**config.mk**
```make
export PLATFORM = ihp-sg13g2
export DESIGN_NAME = rmap_rdfifo_mc
export DESIGN_NICKNAME = d
export VERILOG_FILES = /design/src/rtl/rmap_rdfifo_mc.sv
export SDC_FILE = /design/constraint.sdc
export NUM_CORES = 1
export LEC_CHECK = 0
export BUFFER_PORTS_ARGS = -buffer_cell sg13g2_buf_2
export CORE_UTILIZATION = 54
export CTS_CLUSTER_DIAMETER = 80
export DETAILED_ROUTE_END_ITERATION = 12
export GPL_TIMING_DRIVEN = 0
export PLACE_DENSITY_LB_ADDON = 0.05
export SLEW_MARGIN = 15
export SYNTH_ARGS = -nofsm -noshare
export SYNTH_HDL_FRONTEND = slang
export SYNTH_SLANG_ARGS = --single-unit
export TNS_END_PERCENT = 5
```
**constraint.sdc**
```tcl
create_clock -name clk -period 2.8 [get_ports clk]
set_input_delay 0.7 -clock clk [delete_from_list [all_inputs] [get_ports clk]]
set_output_delay 0.7 -clock clk [all_outputs]
set_load 0.01 [all_outputs]
```
**src/rtl/rmap_rdfifo_mc.sv**
```systemverilog
// -----------------------------------------------------------------------------
// rmap_rdfifo_mc
//   Multi-channel local-bus register map in front of NCH peripheral RX FIFOs.
//   Provides per-channel enable and flush controls, one read-data register per
//   FIFO with a variable-latency pop handshake, and a read timeout that sets a
//   sticky per-channel status bit and can raise an interrupt.
//
//   Register map (byte addresses):
//     0x00       CTRL     EN[NCH-1:0] rw, FLUSH[8+NCH-1:8] wo self-clearing
//     0x04       STATUS   TOUT[NCH-1:0] rw1c sticky, IRQ_EN[8+NCH-1:8] rw
//     0x10+4*i   RDFIFO_i DATA[FIFO_DW-1:0], VALID at bit DATA_W-1
//
// Ports:
//   clk, rst        clock, synchronous active-high reset
//   ch_en_out       per-channel enable (CTRL.EN)
//   ch_flush_out    one-cycle flush pulse per channel
//   fifo_ren        one-cycle pop request to channel i (combinational)
//   fifo_rdata      packed FIFO data, channel i at [i*FIFO_DW +: FIFO_DW]
//   fifo_rvalid     fifo_rdata valid for channel i
//   irq             registered OR of (STATUS.TOUT & STATUS.IRQ_EN)
//   lb_w*           write channel, always ready, completes in one cycle
//   lb_raddr/ren    read request; master waits for lb_rvalid before the next
//   lb_rdata/rvalid read data and one-cycle completion pulse
// -----------------------------------------------------------------------------
module rmap_rdfifo_mc #(
  parameter int          ADDR_W  = 8,
  parameter int          DATA_W  = 16,
  parameter int          STRB_W  = DATA_W / 8,
  parameter int          NCH     = 4,
  parameter int          FIFO_DW = 12,
  parameter int          TIMEOUT = 16,
  parameter logic [15:0] ERR_VAL = 16'hdead
) (
  input  logic                   clk,
  input  logic                   rst,
  output logic [NCH-1:0]         ch_en_out,
  output logic [NCH-1:0]         ch_flush_out,
  output logic [NCH-1:0]         fifo_ren,
  input  logic [NCH*FIFO_DW-1:0] fifo_rdata,
  input  logic [NCH-1:0]         fifo_rvalid,
  output logic                   irq,
  input  logic [ADDR_W-1:0]      lb_waddr,
  input  logic [DATA_W-1:0]      lb_wdata,
  input  logic                   lb_wen,
  input  logic [STRB_W-1:0]      lb_wstrb,
  output logic                   lb_wready,
  input  logic [ADDR_W-1:0]      lb_raddr,
  input  logic                   lb_ren,
  output logic [DATA_W-1:0]      lb_rdata,
  output logic                   lb_rvalid
);

  localparam int                CH_W     = (NCH > 1) ? $clog2(NCH) : 1;
  localparam int                CNT_W    = 8;
  localparam logic [DATA_W-1:0] ERR_WORD = DATA_W'(ERR_VAL);

  typedef enum logic { S_IDLE, S_WAIT } state_t;

  state_t             state;
  logic [CNT_W-1:0]   cnt;
  logic [CH_W-1:0]    cur_ch;

  logic [NCH-1:0]     en, flush, tout, irq_en;
  logic [NCH-1:0]     tout_set, tout_clr;
  logic               wr_ctrl, wr_stat;

  logic               rd_fifo;
  logic [CH_W-1:0]    rd_ch;
  logic [DATA_W-1:0]  reg_rdata;
  logic [DATA_W-1:0]  data_word;
  logic [FIFO_DW-1:0] cur_data;
  logic               start;
  logic               timeout_hit;

  assign lb_wready    = 1'b1;
  assign ch_en_out    = en;
  assign ch_flush_out = flush;

  // ---------------------------------------------------------------------------
  // Write decode and control/status registers
  // ---------------------------------------------------------------------------
  assign wr_ctrl  = lb_wen && (lb_waddr == ADDR_W'(0));
  assign wr_stat  = lb_wen && (lb_waddr == ADDR_W'(4));
  assign tout_clr = (wr_stat && lb_wstrb[0]) ? lb_wdata[NCH-1:0] : '0;

  // NOTE: sequential state uses non-blocking assignments so every register
  // samples the pre-edge value of every other register.
  always_ff @(posedge clk) begin
    if (rst) begin
      en     <= '0;
      flush  <= '0;
      tout   <= '0;
      irq_en <= '0;
      irq    <= 1'b0;
    end else begin
      flush <= '0;
      if (wr_ctrl && lb_wstrb[0]) en     <= lb_wdata[NCH-1:0];
      if (wr_ctrl && lb_wstrb[1]) flush  <= lb_wdata[8 +: NCH];
      if (wr_stat && lb_wstrb[1]) irq_en <= lb_wdata[8 +: NCH];
      // Set is OR-ed in after the clear so a timeout beats a same-cycle rw1c.
      tout <= (tout & ~tout_clr) | tout_set;
      irq  <= |(tout & irq_en);
    end
  end

  // ---------------------------------------------------------------------------
  // Read decode
  // ---------------------------------------------------------------------------
  // NOTE: every always_comb output gets a default first so no latch is inferred
  // on paths that do not assign it.
  always_comb begin
    rd_fifo = 1'b0;
    rd_ch   = '0;
    for (int i = 0; i < NCH; i++) begin
      if (lb_raddr == ADDR_W'(16 + 4 * i)) begin
        rd_fifo = 1'b1;
        rd_ch   = CH_W'(i);
      end
    end
  end

  // Immediate-response data; also covers unmapped and disabled-channel reads.
  always_comb begin
    reg_rdata = ERR_WORD;
    if (lb_raddr == ADDR_W'(0)) begin
      reg_rdata            = '0;
      reg_rdata[NCH-1:0]   = en;
    end else if (lb_raddr == ADDR_W'(4)) begin
      reg_rdata            = '0;
      reg_rdata[NCH-1:0]   = tout;
      reg_rdata[8 +: NCH]  = irq_en;
    end
  end

  assign start    = !rst && (state == S_IDLE) && lb_ren && rd_fifo && en[rd_ch];
  assign fifo_ren = start ? (NCH'(1) << rd_ch) : '0;

  assign cur_data = fifo_rdata[int'(cur_ch) * FIFO_DW +: FIFO_DW];

  always_comb begin
    data_word                = '0;
    data_word[DATA_W-1]      = 1'b1;
    data_word[FIFO_DW-1:0]   = cur_data;
  end

  // Data arriving in the final counted cycle takes priority over the timeout.
  assign timeout_hit = (state == S_WAIT) && !fifo_rvalid[cur_ch] &&
                       (cnt == CNT_W'(TIMEOUT));
  assign tout_set    = timeout_hit ? (NCH'(1) << cur_ch) : '0;

  // ---------------------------------------------------------------------------
  // Read FSM with registered bus response
  // ---------------------------------------------------------------------------
  always_ff @(posedge clk) begin
    if (rst) begin
      state     <= S_IDLE;
      cnt       <= '0;
      cur_ch    <= '0;
      lb_rvalid <= 1'b0;
      lb_rdata  <= ERR_WORD;
    end else begin
      lb_rvalid <= 1'b0;
      lb_rdata  <= ERR_WORD;
      case (state)
        S_IDLE: begin
          if (start) begin
            state  <= S_WAIT;
            cnt    <= CNT_W'(1);
            cur_ch <= rd_ch;
          end else if (lb_ren) begin
            lb_rvalid <= 1'b1;
            lb_rdata  <= reg_rdata;
          end
        end
        S_WAIT: begin
          // lb_ren is deliberately ignored here; the master is still waiting.
          if (fifo_rvalid[cur_ch]) begin
            lb_rvalid <= 1'b1;
            lb_rdata  <= data_word;
            state     <= S_IDLE;
          end else if (timeout_hit) begin
            lb_rvalid <= 1'b1;
            lb_rdata  <= '0;
            state     <= S_IDLE;
          end else begin
            cnt <= cnt + CNT_W'(1);
          end
        end
        default: state <= S_IDLE;
      endcase
    end
  end

endmodule

```
==> results.cfg, run 1 <==
[logic_synthesis]
synth_area_um2 = 4852
yosys.cell_types.count = 34
synth.area.top_cells = dfrbpq_1 (43%), mux4_1 (11%), o21ai_1 (4.3%)
yosysSeqAreaShare = 0.4342
yosysTopAreaCell = dfrbpq_1
netlist.area_leader.share = 0.4342
yosysWarnings = 1
synth_seq_cells = 43
syn_avg_cell_area_um2 = 17.39
synth_cells = 279

[place]
port-buffer-count = 108
dp.cells = 448
dpl.hpwl_um = 10000
gp_congestion = 0.5596
pre_cts_ws_ns = 0.2031

[global_route]
grt_busiest_layer = Metal2
grt_pass1_wl_um = 18760
grt_usage = 0.09993
grt_use_metal3 = 0.1489
use_metal2 = 0.2651
grt_max_degree = 9
grt-ovfl-total = 0
grt_pass1_vias = 2760
metal4_usage = 0.0005507
antenna_found_initial = 0

[route]
dr.first_iter.drc_count = 190
finalWirelength_um = 12240
drc = 0
drtPass1Iterations = 5
vias = 2769
routedWlPerCell_um = 26.49
vias_per_cell = 5.994
detail-route-antenna-nets = 0

[critical_path]
crit_path_cell_trace = buf_2 -> buf_1 -> inv_1 -> and4_1 -> buf_2 -> buf_1 -> nand3_1 -> nor2_1 -> buf_2
start_kind = input port
worstPathMaxFanout = 8
endpoint_kind = output pin
cpMostUsedCell = buf_2
criticalPathCategory = in2out
path_buf_inv = 6
cpLargestDelayFamily = buffers and inverters
critPathMaxStageDelay_ns = 0.20
critPathSlowestCell = nand3_1
worstPathRequired_ns = 2.10
crit_arrival_ns = 1.92

[hold_path]
hold_path_class = reg2reg

[clock_tree]
cts.clk_slew.worst_paths_ns = 0.05
cts_setup_buffers = 0
tritoncts = built
cts_resized = 0
clk_latency_ns = 0.23
cts.hold.buffers_added = 0
ctsHtreeMaxLevel = 3
cts_buffers = 9
cts_sinks = 43
clk_path_buf_depth = 2
cts_root_buffer = buf_4

[layout]
fin_cells = 462
drive_above_1_share = 0.2922
syn_to_final_growth_pct = 32.57
fill_cells = 395
num-nets-final = 549
final_core_util = 0.7536
antenna_cells = 0

[sta]
period_minus_slack_ns = 2.623
fin_ws_ns = 0.1773
maxSlewHeadroom = 0.8759
setup_viol = 0
fin_skew_ns = 0.007380
slew_violations = 0
drv_fanout = 0
holdWs_ns = 0.3230
final.setup.tns_ns = 0
hold_viol = 0
rsz0062_at_grt = false
worstMarginPinSlew_ns = 0.3112
min_period_over_period = 0.9367
max_freq_mhz = 381.3

[power_and_ir_drop]
peakVddDrop_mv = 2.950
p_leak_nw = 167.7
p_per_area_nw_per_um2 = 181.6

[die]
nWellTaps = 0
core_area_um2 = 8535
rows = 24
die_w_um = 129.8
dieArea_um2 = 16840
num_io_pins = 121
fp.dieH_um = 129.8
initial_utilization = 0.5685

[flow_run]
cap_violations = 0

[status]
status = complete, no violations
-- final timing paths --
path / startpoint / to / slack [ns] / cells after the start
hold reg to reg: tout[3]$_SDFF_PP0_ / tout[3]$_SDFF_PP0_ / 0.32 / 2
hold / removal: tout[3]$_SDFF_PP0_ / tout[3]$_SDFF_PP0_ / 0.32 / 2
setup reg to reg: cur_ch[1]$_SDFFE_PP0P_ / lb_rdata[14]$_SDFF_PP1_ / 1.25 / 8
setup / recovery: rst / fifo_ren[2] / 0.18 / 9
-- cells by family (layout without fill, tap and decap cells) --
family,count (synthesis),in the layout,share of synthesized area
AO/OA/AOI/OAI,67,67,0.1428
buffers and inverters,32,172,0.05872
flip-flops,43,43,0.4342
multiplexers,15,15,0.1137
other,2,45,0.002992
AND/OR/NAND/NOR,120,120,0.2476
-- through the flow --
step                instance area, µm²  total power [W]
floorplan                         5164        0.0008561
global placement                  6144        0.0009011
detailed placement                6274        0.0009068
CTS                               6432         0.001172
global route                      6432         0.001209
finish                            6432         0.001168
-- sequential cells by signal, indices dropped and copies added (netlist names) --
signal	flops
ch_flush_out	4
lb_rvalid	1
cur_ch	2
lb_rdata	14
cnt	8
ch_en_out	4
tout	4
state	1
irq_en	4
irq	1
-- cell usage after synthesis --
library cell,n
tielo,1
nor3_1,2
dfrbpq_1,43
and3_1,8
nor4_1,5
nand4_1,12
a22oi_1,10
nor2b_1,14
buf_2,9
nand2b_1,4
mux4_1,14
nor3_2,1
inv_1,9
buf_4,2
nor4_2,3
and4_1,4
a21oi_1,19
nor2_1,9
buf_1,11
a21oi_2,1
tiehi,1
o21ai_1,23
nand3_1,12
nand3b_1,1
nand2b_2,1
or3_1,4
or4_1,5
nand2_1,27
mux2_1,1
buf_16,1
a21o_1,8
or2_1,2
a221oi_1,6
and2_1,6
-- layout make-up --
cell class,count,area [µm²],area share
tie cells,45,326.6,0.05078
multi-input cells,202,2446,0.3803
clock inverters,5,27.22,0.004231
plain buffers,23,235.9,0.03667
flip-flops and latches,43,2107,0.3275
clock buffers,9,130.6,0.02031
inverters,9,48.99,0.007616
repair buffers,126,1110,0.1726
-- routing by layer --
metal	up-vias	wire length, µm
Metal1	1405	-
Metal2	1248	6482
Metal3	114	5247
Metal4	2	500
Metal5	-	9
-- placed cells by master, fill, tap and decap left out, drive strengths merged, types with 8 or more instances in the layout --
master	netlist	final
buf	23	158
tiehi	1	44
dfrbpq	43	43
nand2	27	27
o21ai	23	23
a21oi	20	20
inv	9	14
nor2b	14	14
mux4	14	14
nand3	12	12
nand4	12	12
a22oi	10	10
nor2	9	9
a21o	8	8
and3	8	8
nor4	8	8
-- worst min-delay path, stage by stage (launching register included) --
cell and delay (ns):
dfrbpq_1 0.19, nand2_1 0.05, o21ai_1 0.05
-- where the power goes --
part	internal, W	switching [W]	total [W]
Clock	0.000124	0.000146	0.000270
Sequential	0.000808	0.000000185	0.000808
Combinational	0.0000474	0.0000428	0.0000902
Note: power is estimated with default switching activity, not from simulation.
==> run 2: changes to the inputs <==
--- a/config.mk
+++ b/config.mk
@@ -6,9 +6,10 @@
 export NUM_CORES = 1
 export LEC_CHECK = 0
 export BUFFER_PORTS_ARGS = -buffer_cell sg13g2_buf_2
-export CORE_UTILIZATION = 54
-export CTS_CLUSTER_DIAMETER = 80
+export CORE_UTILIZATION = 40
+export CTS_CLUSTER_DIAMETER = 120
 export DETAILED_ROUTE_END_ITERATION = 12
+export GPL_ROUTABILITY_DRIVEN = 0
 export GPL_TIMING_DRIVEN = 0
 export PLACE_DENSITY_LB_ADDON = 0.05
 export SLEW_MARGIN = 15
==> run 2 against run 1 <==
  * Critical path depth stayed put
  * Die area increased by 25%
  * Critical path type unchanged
  * Flip-flop and latch count did not move
  * Clock-buffer cell count is the same
  * Maximum frequency rose by 0.87%
  * Utilization fell by 20 points
  * Power down 0.33%
  * Worst hold slack lost 0.0010 ns
  * Global-route usage is 2.1 points lower
  * Final cell count did not move
  * Clock power about the same
  * Largest power group unchanged
  * Cell area did not move
  * Critical endpoint unchanged
==> results.cfg, run 2 (synthesis results as in run 1) <==
[clock_tree]
clk_path_buf_depth = 2
cts.clk_slew.worst_paths_ns = 0.05
tritoncts = built
cts_root_buffer = buf_4
clk_latency_ns = 0.23
cts.hold.buffers_added = 0
cts_setup_buffers = 0
cts_resized = 0
ctsHtreeMaxLevel = 3
cts_sinks = 43
cts_buffers = 9

[route]
detail-route-antenna-nets = 0
drtPass1Iterations = 4
vias = 2607
metal4_length_um = 174
routedWlPerCell_um = 26.24
finalWirelength_um = 12120
metal2_length_um = 6271
drc = 0
wl_metal3_um = 5678
dr.first_iter.drc_count = 201
vias_per_cell = 5.643

[power_and_ir_drop]
p_seq_frac = 0.694
p_per_area_nw_per_um2 = 181.0
p_sw_frac = 0.1587
internal_power_w = 0.0009792
netSwitchingPower_w = 0.0001848
peakVddDrop_mv = 1.882
clockPowerShare = 0.229
p_comb_frac = 0.077
p_leak_nw = 348.9

[place]
dpl.hpwl_um = 10090
port-buffer-count = 108
pre_cts_ws_ns = 0.1879

[die]
nWellTaps = 0
fp.dieH_um = 145.1
die_w_um = 145.1
dieArea_um2 = 21060
core_area_um2 = 11580
rows = 28
num_io_pins = 121
initial_utilization = 0.4189

[sta]
drv_fanout = 0
hold_viol = 0
period_minus_slack_ns = 2.600
setup_viol = 0
fin_skew_ns = 0.01102
min_period_over_period = 0.9286
rsz0062_at_grt = false
max_freq_mhz = 384.6
fin_ws_ns = 0.1999
maxSlewHeadroom = 0.8790
slew_violations = 0
final.setup.tns_ns = 0
worstMarginPinSlew_ns = 0.3034

[layout]
num-nets-final = 549
final_common_cell = buf_2
drive_above_1_share = 0.2922
largestRegisters = lb_rdata: 14 flops, cnt: 8 flops
final_cell_mix = buf_2 (117), tiehi (44), dfrbpq_1 (43)
largest_reg_flops = 14
fill_cells = 680
syn_to_final_growth_pct = 32.57
largest_register = lb_rdata
antenna_cells = 0

[critical_path]
criticalPathCategory = in2out
worstPathRequired_ns = 2.10
worstRegToRegCells = 8
endpoint_kind = output pin
worstPathMaxFanout = 8
crit_arrival_ns = 1.90
start_kind = input port

[global_route]
antenna_found_initial = 0
grt_max_degree = 9
grt_usage = 0.07902
grt_pass1_wl_um = 18500
grt_pass1_vias = 2757
grt-ovfl-total = 0

[flow_run]
cap_violations = 0

[hold_path]
hold_path_class = reg2reg
min_path_cells = 2

[status]
status = complete, no violations
==> run 2: power by group through the flow <==
stage,Combinational [W],Clock [W],Sequential [W]
2_1_floorplan,0.0000367,0,0.000819
3_3_place_gp,0.0000828,0,0.000819
3_5_place_dp,0.0000877,0,0.000819
4_1_cts,0.0000882,0.000279,0.000808
5_1_grt,0.0000984,0.000306,0.000807
6_report,0.0000892,0.000267,0.000808
==> run 2: final cells by class <==
| class | instances | area [µm²] | share of cell area |
|---|---|---|---|
| multi-input combinational | 202 | 2446 | 0.3803 |
| sequential | 43 | 2107 | 0.3275 |
| timing repair buffer | 126 | 1110 | 0.1726 |
| tie | 45 | 326.6 | 0.05078 |
| buffer | 23 | 235.9 | 0.03667 |
| clock buffer | 9 | 130.6 | 0.02031 |
| inverter | 9 | 48.99 | 0.007616 |
| clock inverter | 5 | 27.22 | 0.004231 |
==> run 2: critical path: stages <==
cell,delay [ns]
buf_2,0.07
buf_1,0.15
inv_1,0.14
and4_1,0.16
buf_2,0.09
buf_1,0.19
nand3_1,0.18
nor2_1,0.11
buf_2,0.12
==> run 2: worst paths after layout <==
check / from / to / slack, ns
min: tout[3]$_SDFF_PP0_ / tout[3]$_SDFF_PP0_ / 0.32
max reg2reg: cur_ch[1]$_SDFFE_PP0P_ / lb_rdata[14]$_SDFF_PP1_ / 1.32
max: rst / fifo_ren[2] / 0.20
min reg2reg: tout[3]$_SDFF_PP0_ / tout[3]$_SDFF_PP0_ / 0.32
==> run 2: metal layers <==
| metal | global-route usage | part of all wire |
|---|---|---|
| Metal5 | 0 | 0 |
| Metal2 | 0.1930 | 0.52 |
| Metal4 | 0 | 0.014 |
| Metal3 | 0.1304 | 0.47 |
==> run 2: per-stage QoR <==
| stage | cell area (µm²) | hold WS, ns | power (W) | utilization | std cells |
|---|---|---|---|---|---|
| after floorplan | 5164 | 0.2828 | 0.0008561 | - | 322 |
| after detailed placement | 6274 | 0.3121 | 0.0009069 | 0.5417 | 448 |
| after global routing | 6432 | 0.3504 | 0.001211 | 0.5553 | 462 |
| after global placement | 6144 | 0.3105 | 0.0009020 | 0.5304 | 430 |
| after CTS | 6432 | 0.3259 | 0.001175 | 0.5553 | 462 |
| final | 6432 | 0.3220 | 0.001164 | 0.5553 | 462 |
==> run 3: changes to the inputs <==
--- a/config.mk
+++ b/config.mk
@@ -7,6 +7,7 @@
 export LEC_CHECK = 0
 export BUFFER_PORTS_ARGS = -buffer_cell sg13g2_buf_2
 export CORE_UTILIZATION = 40
+export CTS_BUF_LIST = sg13g2_buf_8 sg13g2_buf_16
 export CTS_CLUSTER_DIAMETER = 120
 export DETAILED_ROUTE_END_ITERATION = 12
 export GPL_ROUTABILITY_DRIVEN = 0
==> run 3 against run 2 <==
  * Clock power grew 51%
  * Largest cell class unchanged
  * Largest power group unchanged
  * Power is 12% higher
  * Utilization increased by 0.70 points
==> results.cfg, run 3 (synthesis results as in run 1) <==
[die]
initial_utilization = 0.4189
rows = 28
nWellTaps = 0
core_area_um2 = 11580
die_w_um = 145.1
dieArea_um2 = 21060
fp.dieH_um = 145.1
num_io_pins = 121

[global_route]
antenna_found_initial = 0
grt-ovfl-total = 0
grt_usage = 0.07841
grt_pass1_vias = 2767
grt_pass1_wl_um = 18460
grt_max_degree = 9

[layout]
final_area_um2 = 6514
fill_cells = 674
largest_reg_flops = 14
largestRegisters = lb_rdata: 14 flops, cnt: 8 flops
num-nets-final = 549
final_cell_mix = buf_2 (117), tiehi (44), dfrbpq_1 (43)
syn_to_final_growth_pct = 34.26
antenna_cells = 0
drive_above_1_share = 0.2922
largest_register = lb_rdata
final_common_cell = buf_2

[critical_path]
worstPathRequired_ns = 2.10
start_kind = input port
cp-startpoint = rst
timing.rr.start = cur_ch[1]$_SDFFE_PP0P_
endpoint_kind = output pin
crit_arrival_ns = 1.91
worstPathMaxFanout = 8
criticalPathCategory = in2out

[sta]
period_minus_slack_ns = 2.608
slew_violations = 0
fin_skew_ns = 0.004731
min_period_over_period = 0.9316
worstMarginPinSlew_ns = 0.3035
drv_fanout = 0
rsz0062_at_grt = false
maxSlewHeadroom = 0.8790
final.setup.tns_ns = 0
setup_viol = 0
max_freq_mhz = 383.4
hold_viol = 0

[power_and_ir_drop]
p_per_area_nw_per_um2 = 200.4
peakVddDrop_mv = 1.913
p_leak_nw = 347.0

[clock_tree]
cts_resized = 0
ctsHtreeMaxLevel = 3
cts_setup_buffers = 0
clk_path_buf_depth = 2
clk_latency_ns = 0.17
cts.hold.buffers_added = 0
cts_sinks = 43
tritoncts = built
cts_root_buffer = buf_8
cts_buffers = 9
cts.clk_slew.worst_paths_ns = 0.03

[hold_path]
worstHoldStart = tout[3]$_SDFF_PP0_
hold_path_class = reg2reg

[flow_run]
cap_violations = 0

[route]
detail-route-antenna-nets = 0
vias = 2619
finalWirelength_um = 12160
vias_per_cell = 5.669
drc = 0
drtPass1Iterations = 4
routedWlPerCell_um = 26.32
dr.first_iter.drc_count = 164

[place]
postPlaceCellArea_um2 = 6274
port-buffer-count = 108
dpl.hpwl_um = 10090

[status]
status = complete, no violations
[run 3: changes by cell type in the layout (fill, tap and decap cells not counted)]
cell / change
buf_8: +9
buf_4: -9
[run 3: worst paths after layout]
kind | endpoint | slack [ns] | cells after the start
setup reg to reg | lb_rdata[14]$_SDFF_PP1_ | 1.32 | 8
setup / recovery | fifo_ren[1] | 0.19 | 9
hold reg to reg | tout[3]$_SDFF_PP0_ | 0.32 | 2
hold / removal | tout[3]$_SDFF_PP0_ | 0.32 | 2
[run 3: cell type report]
class | count | area (µm²) | share of cell area
multi-input cells | 202 | 2446 | 0.3755
clock inverters | 5 | 27.22 | 0.004178
clock buffers | 9 | 212.3 | 0.03259
plain buffers | 23 | 235.9 | 0.03621
inverters | 9 | 48.99 | 0.007521
tie cells | 45 | 326.6 | 0.05014
flip-flops and latches | 43 | 2107 | 0.3234
repair buffers | 126 | 1110 | 0.1705
[run 3: metal layers]
metal   vias up  GRT usage  routed length [µm]
Metal1     1408          -                   -
Metal2     1168     0.1901                6243
Metal3       41     0.1304                5739
Metal4        2          0                 173
Metal5        -          0                   1
[run 3: power breakdown]
part           switching, W   total, W  internal [W]
combinational     0.0000420  0.0000895     0.0000474
sequential      0.000000167   0.000812      0.000812
clock              0.000162   0.000404      0.000242
[run 3: worst max-delay path, stage by stage]
cell     delay, ns
buf_2         0.07
buf_1         0.15
inv_1         0.14
and4_1        0.16
buf_2         0.09
buf_1         0.18
nand2_1       0.12
nor3_1        0.16
buf_2         0.13
[run 3: per-stage QoR]
step           total power, W  utilization  instances  worst slack, ns  hold WS [ns]
3_5_place_dp        0.0009069       0.5417        448           0.1879        0.3121
6_report             0.001306       0.5623        462           0.1916        0.3228
3_3_place_gp        0.0009020       0.5304        430           0.3914        0.3105
4_1_cts              0.001316       0.5623        462           0.1811        0.3212
2_1_floorplan       0.0008561            -        322           0.7033        0.2828
5_1_grt              0.001350       0.5623        462          0.07421        0.3449
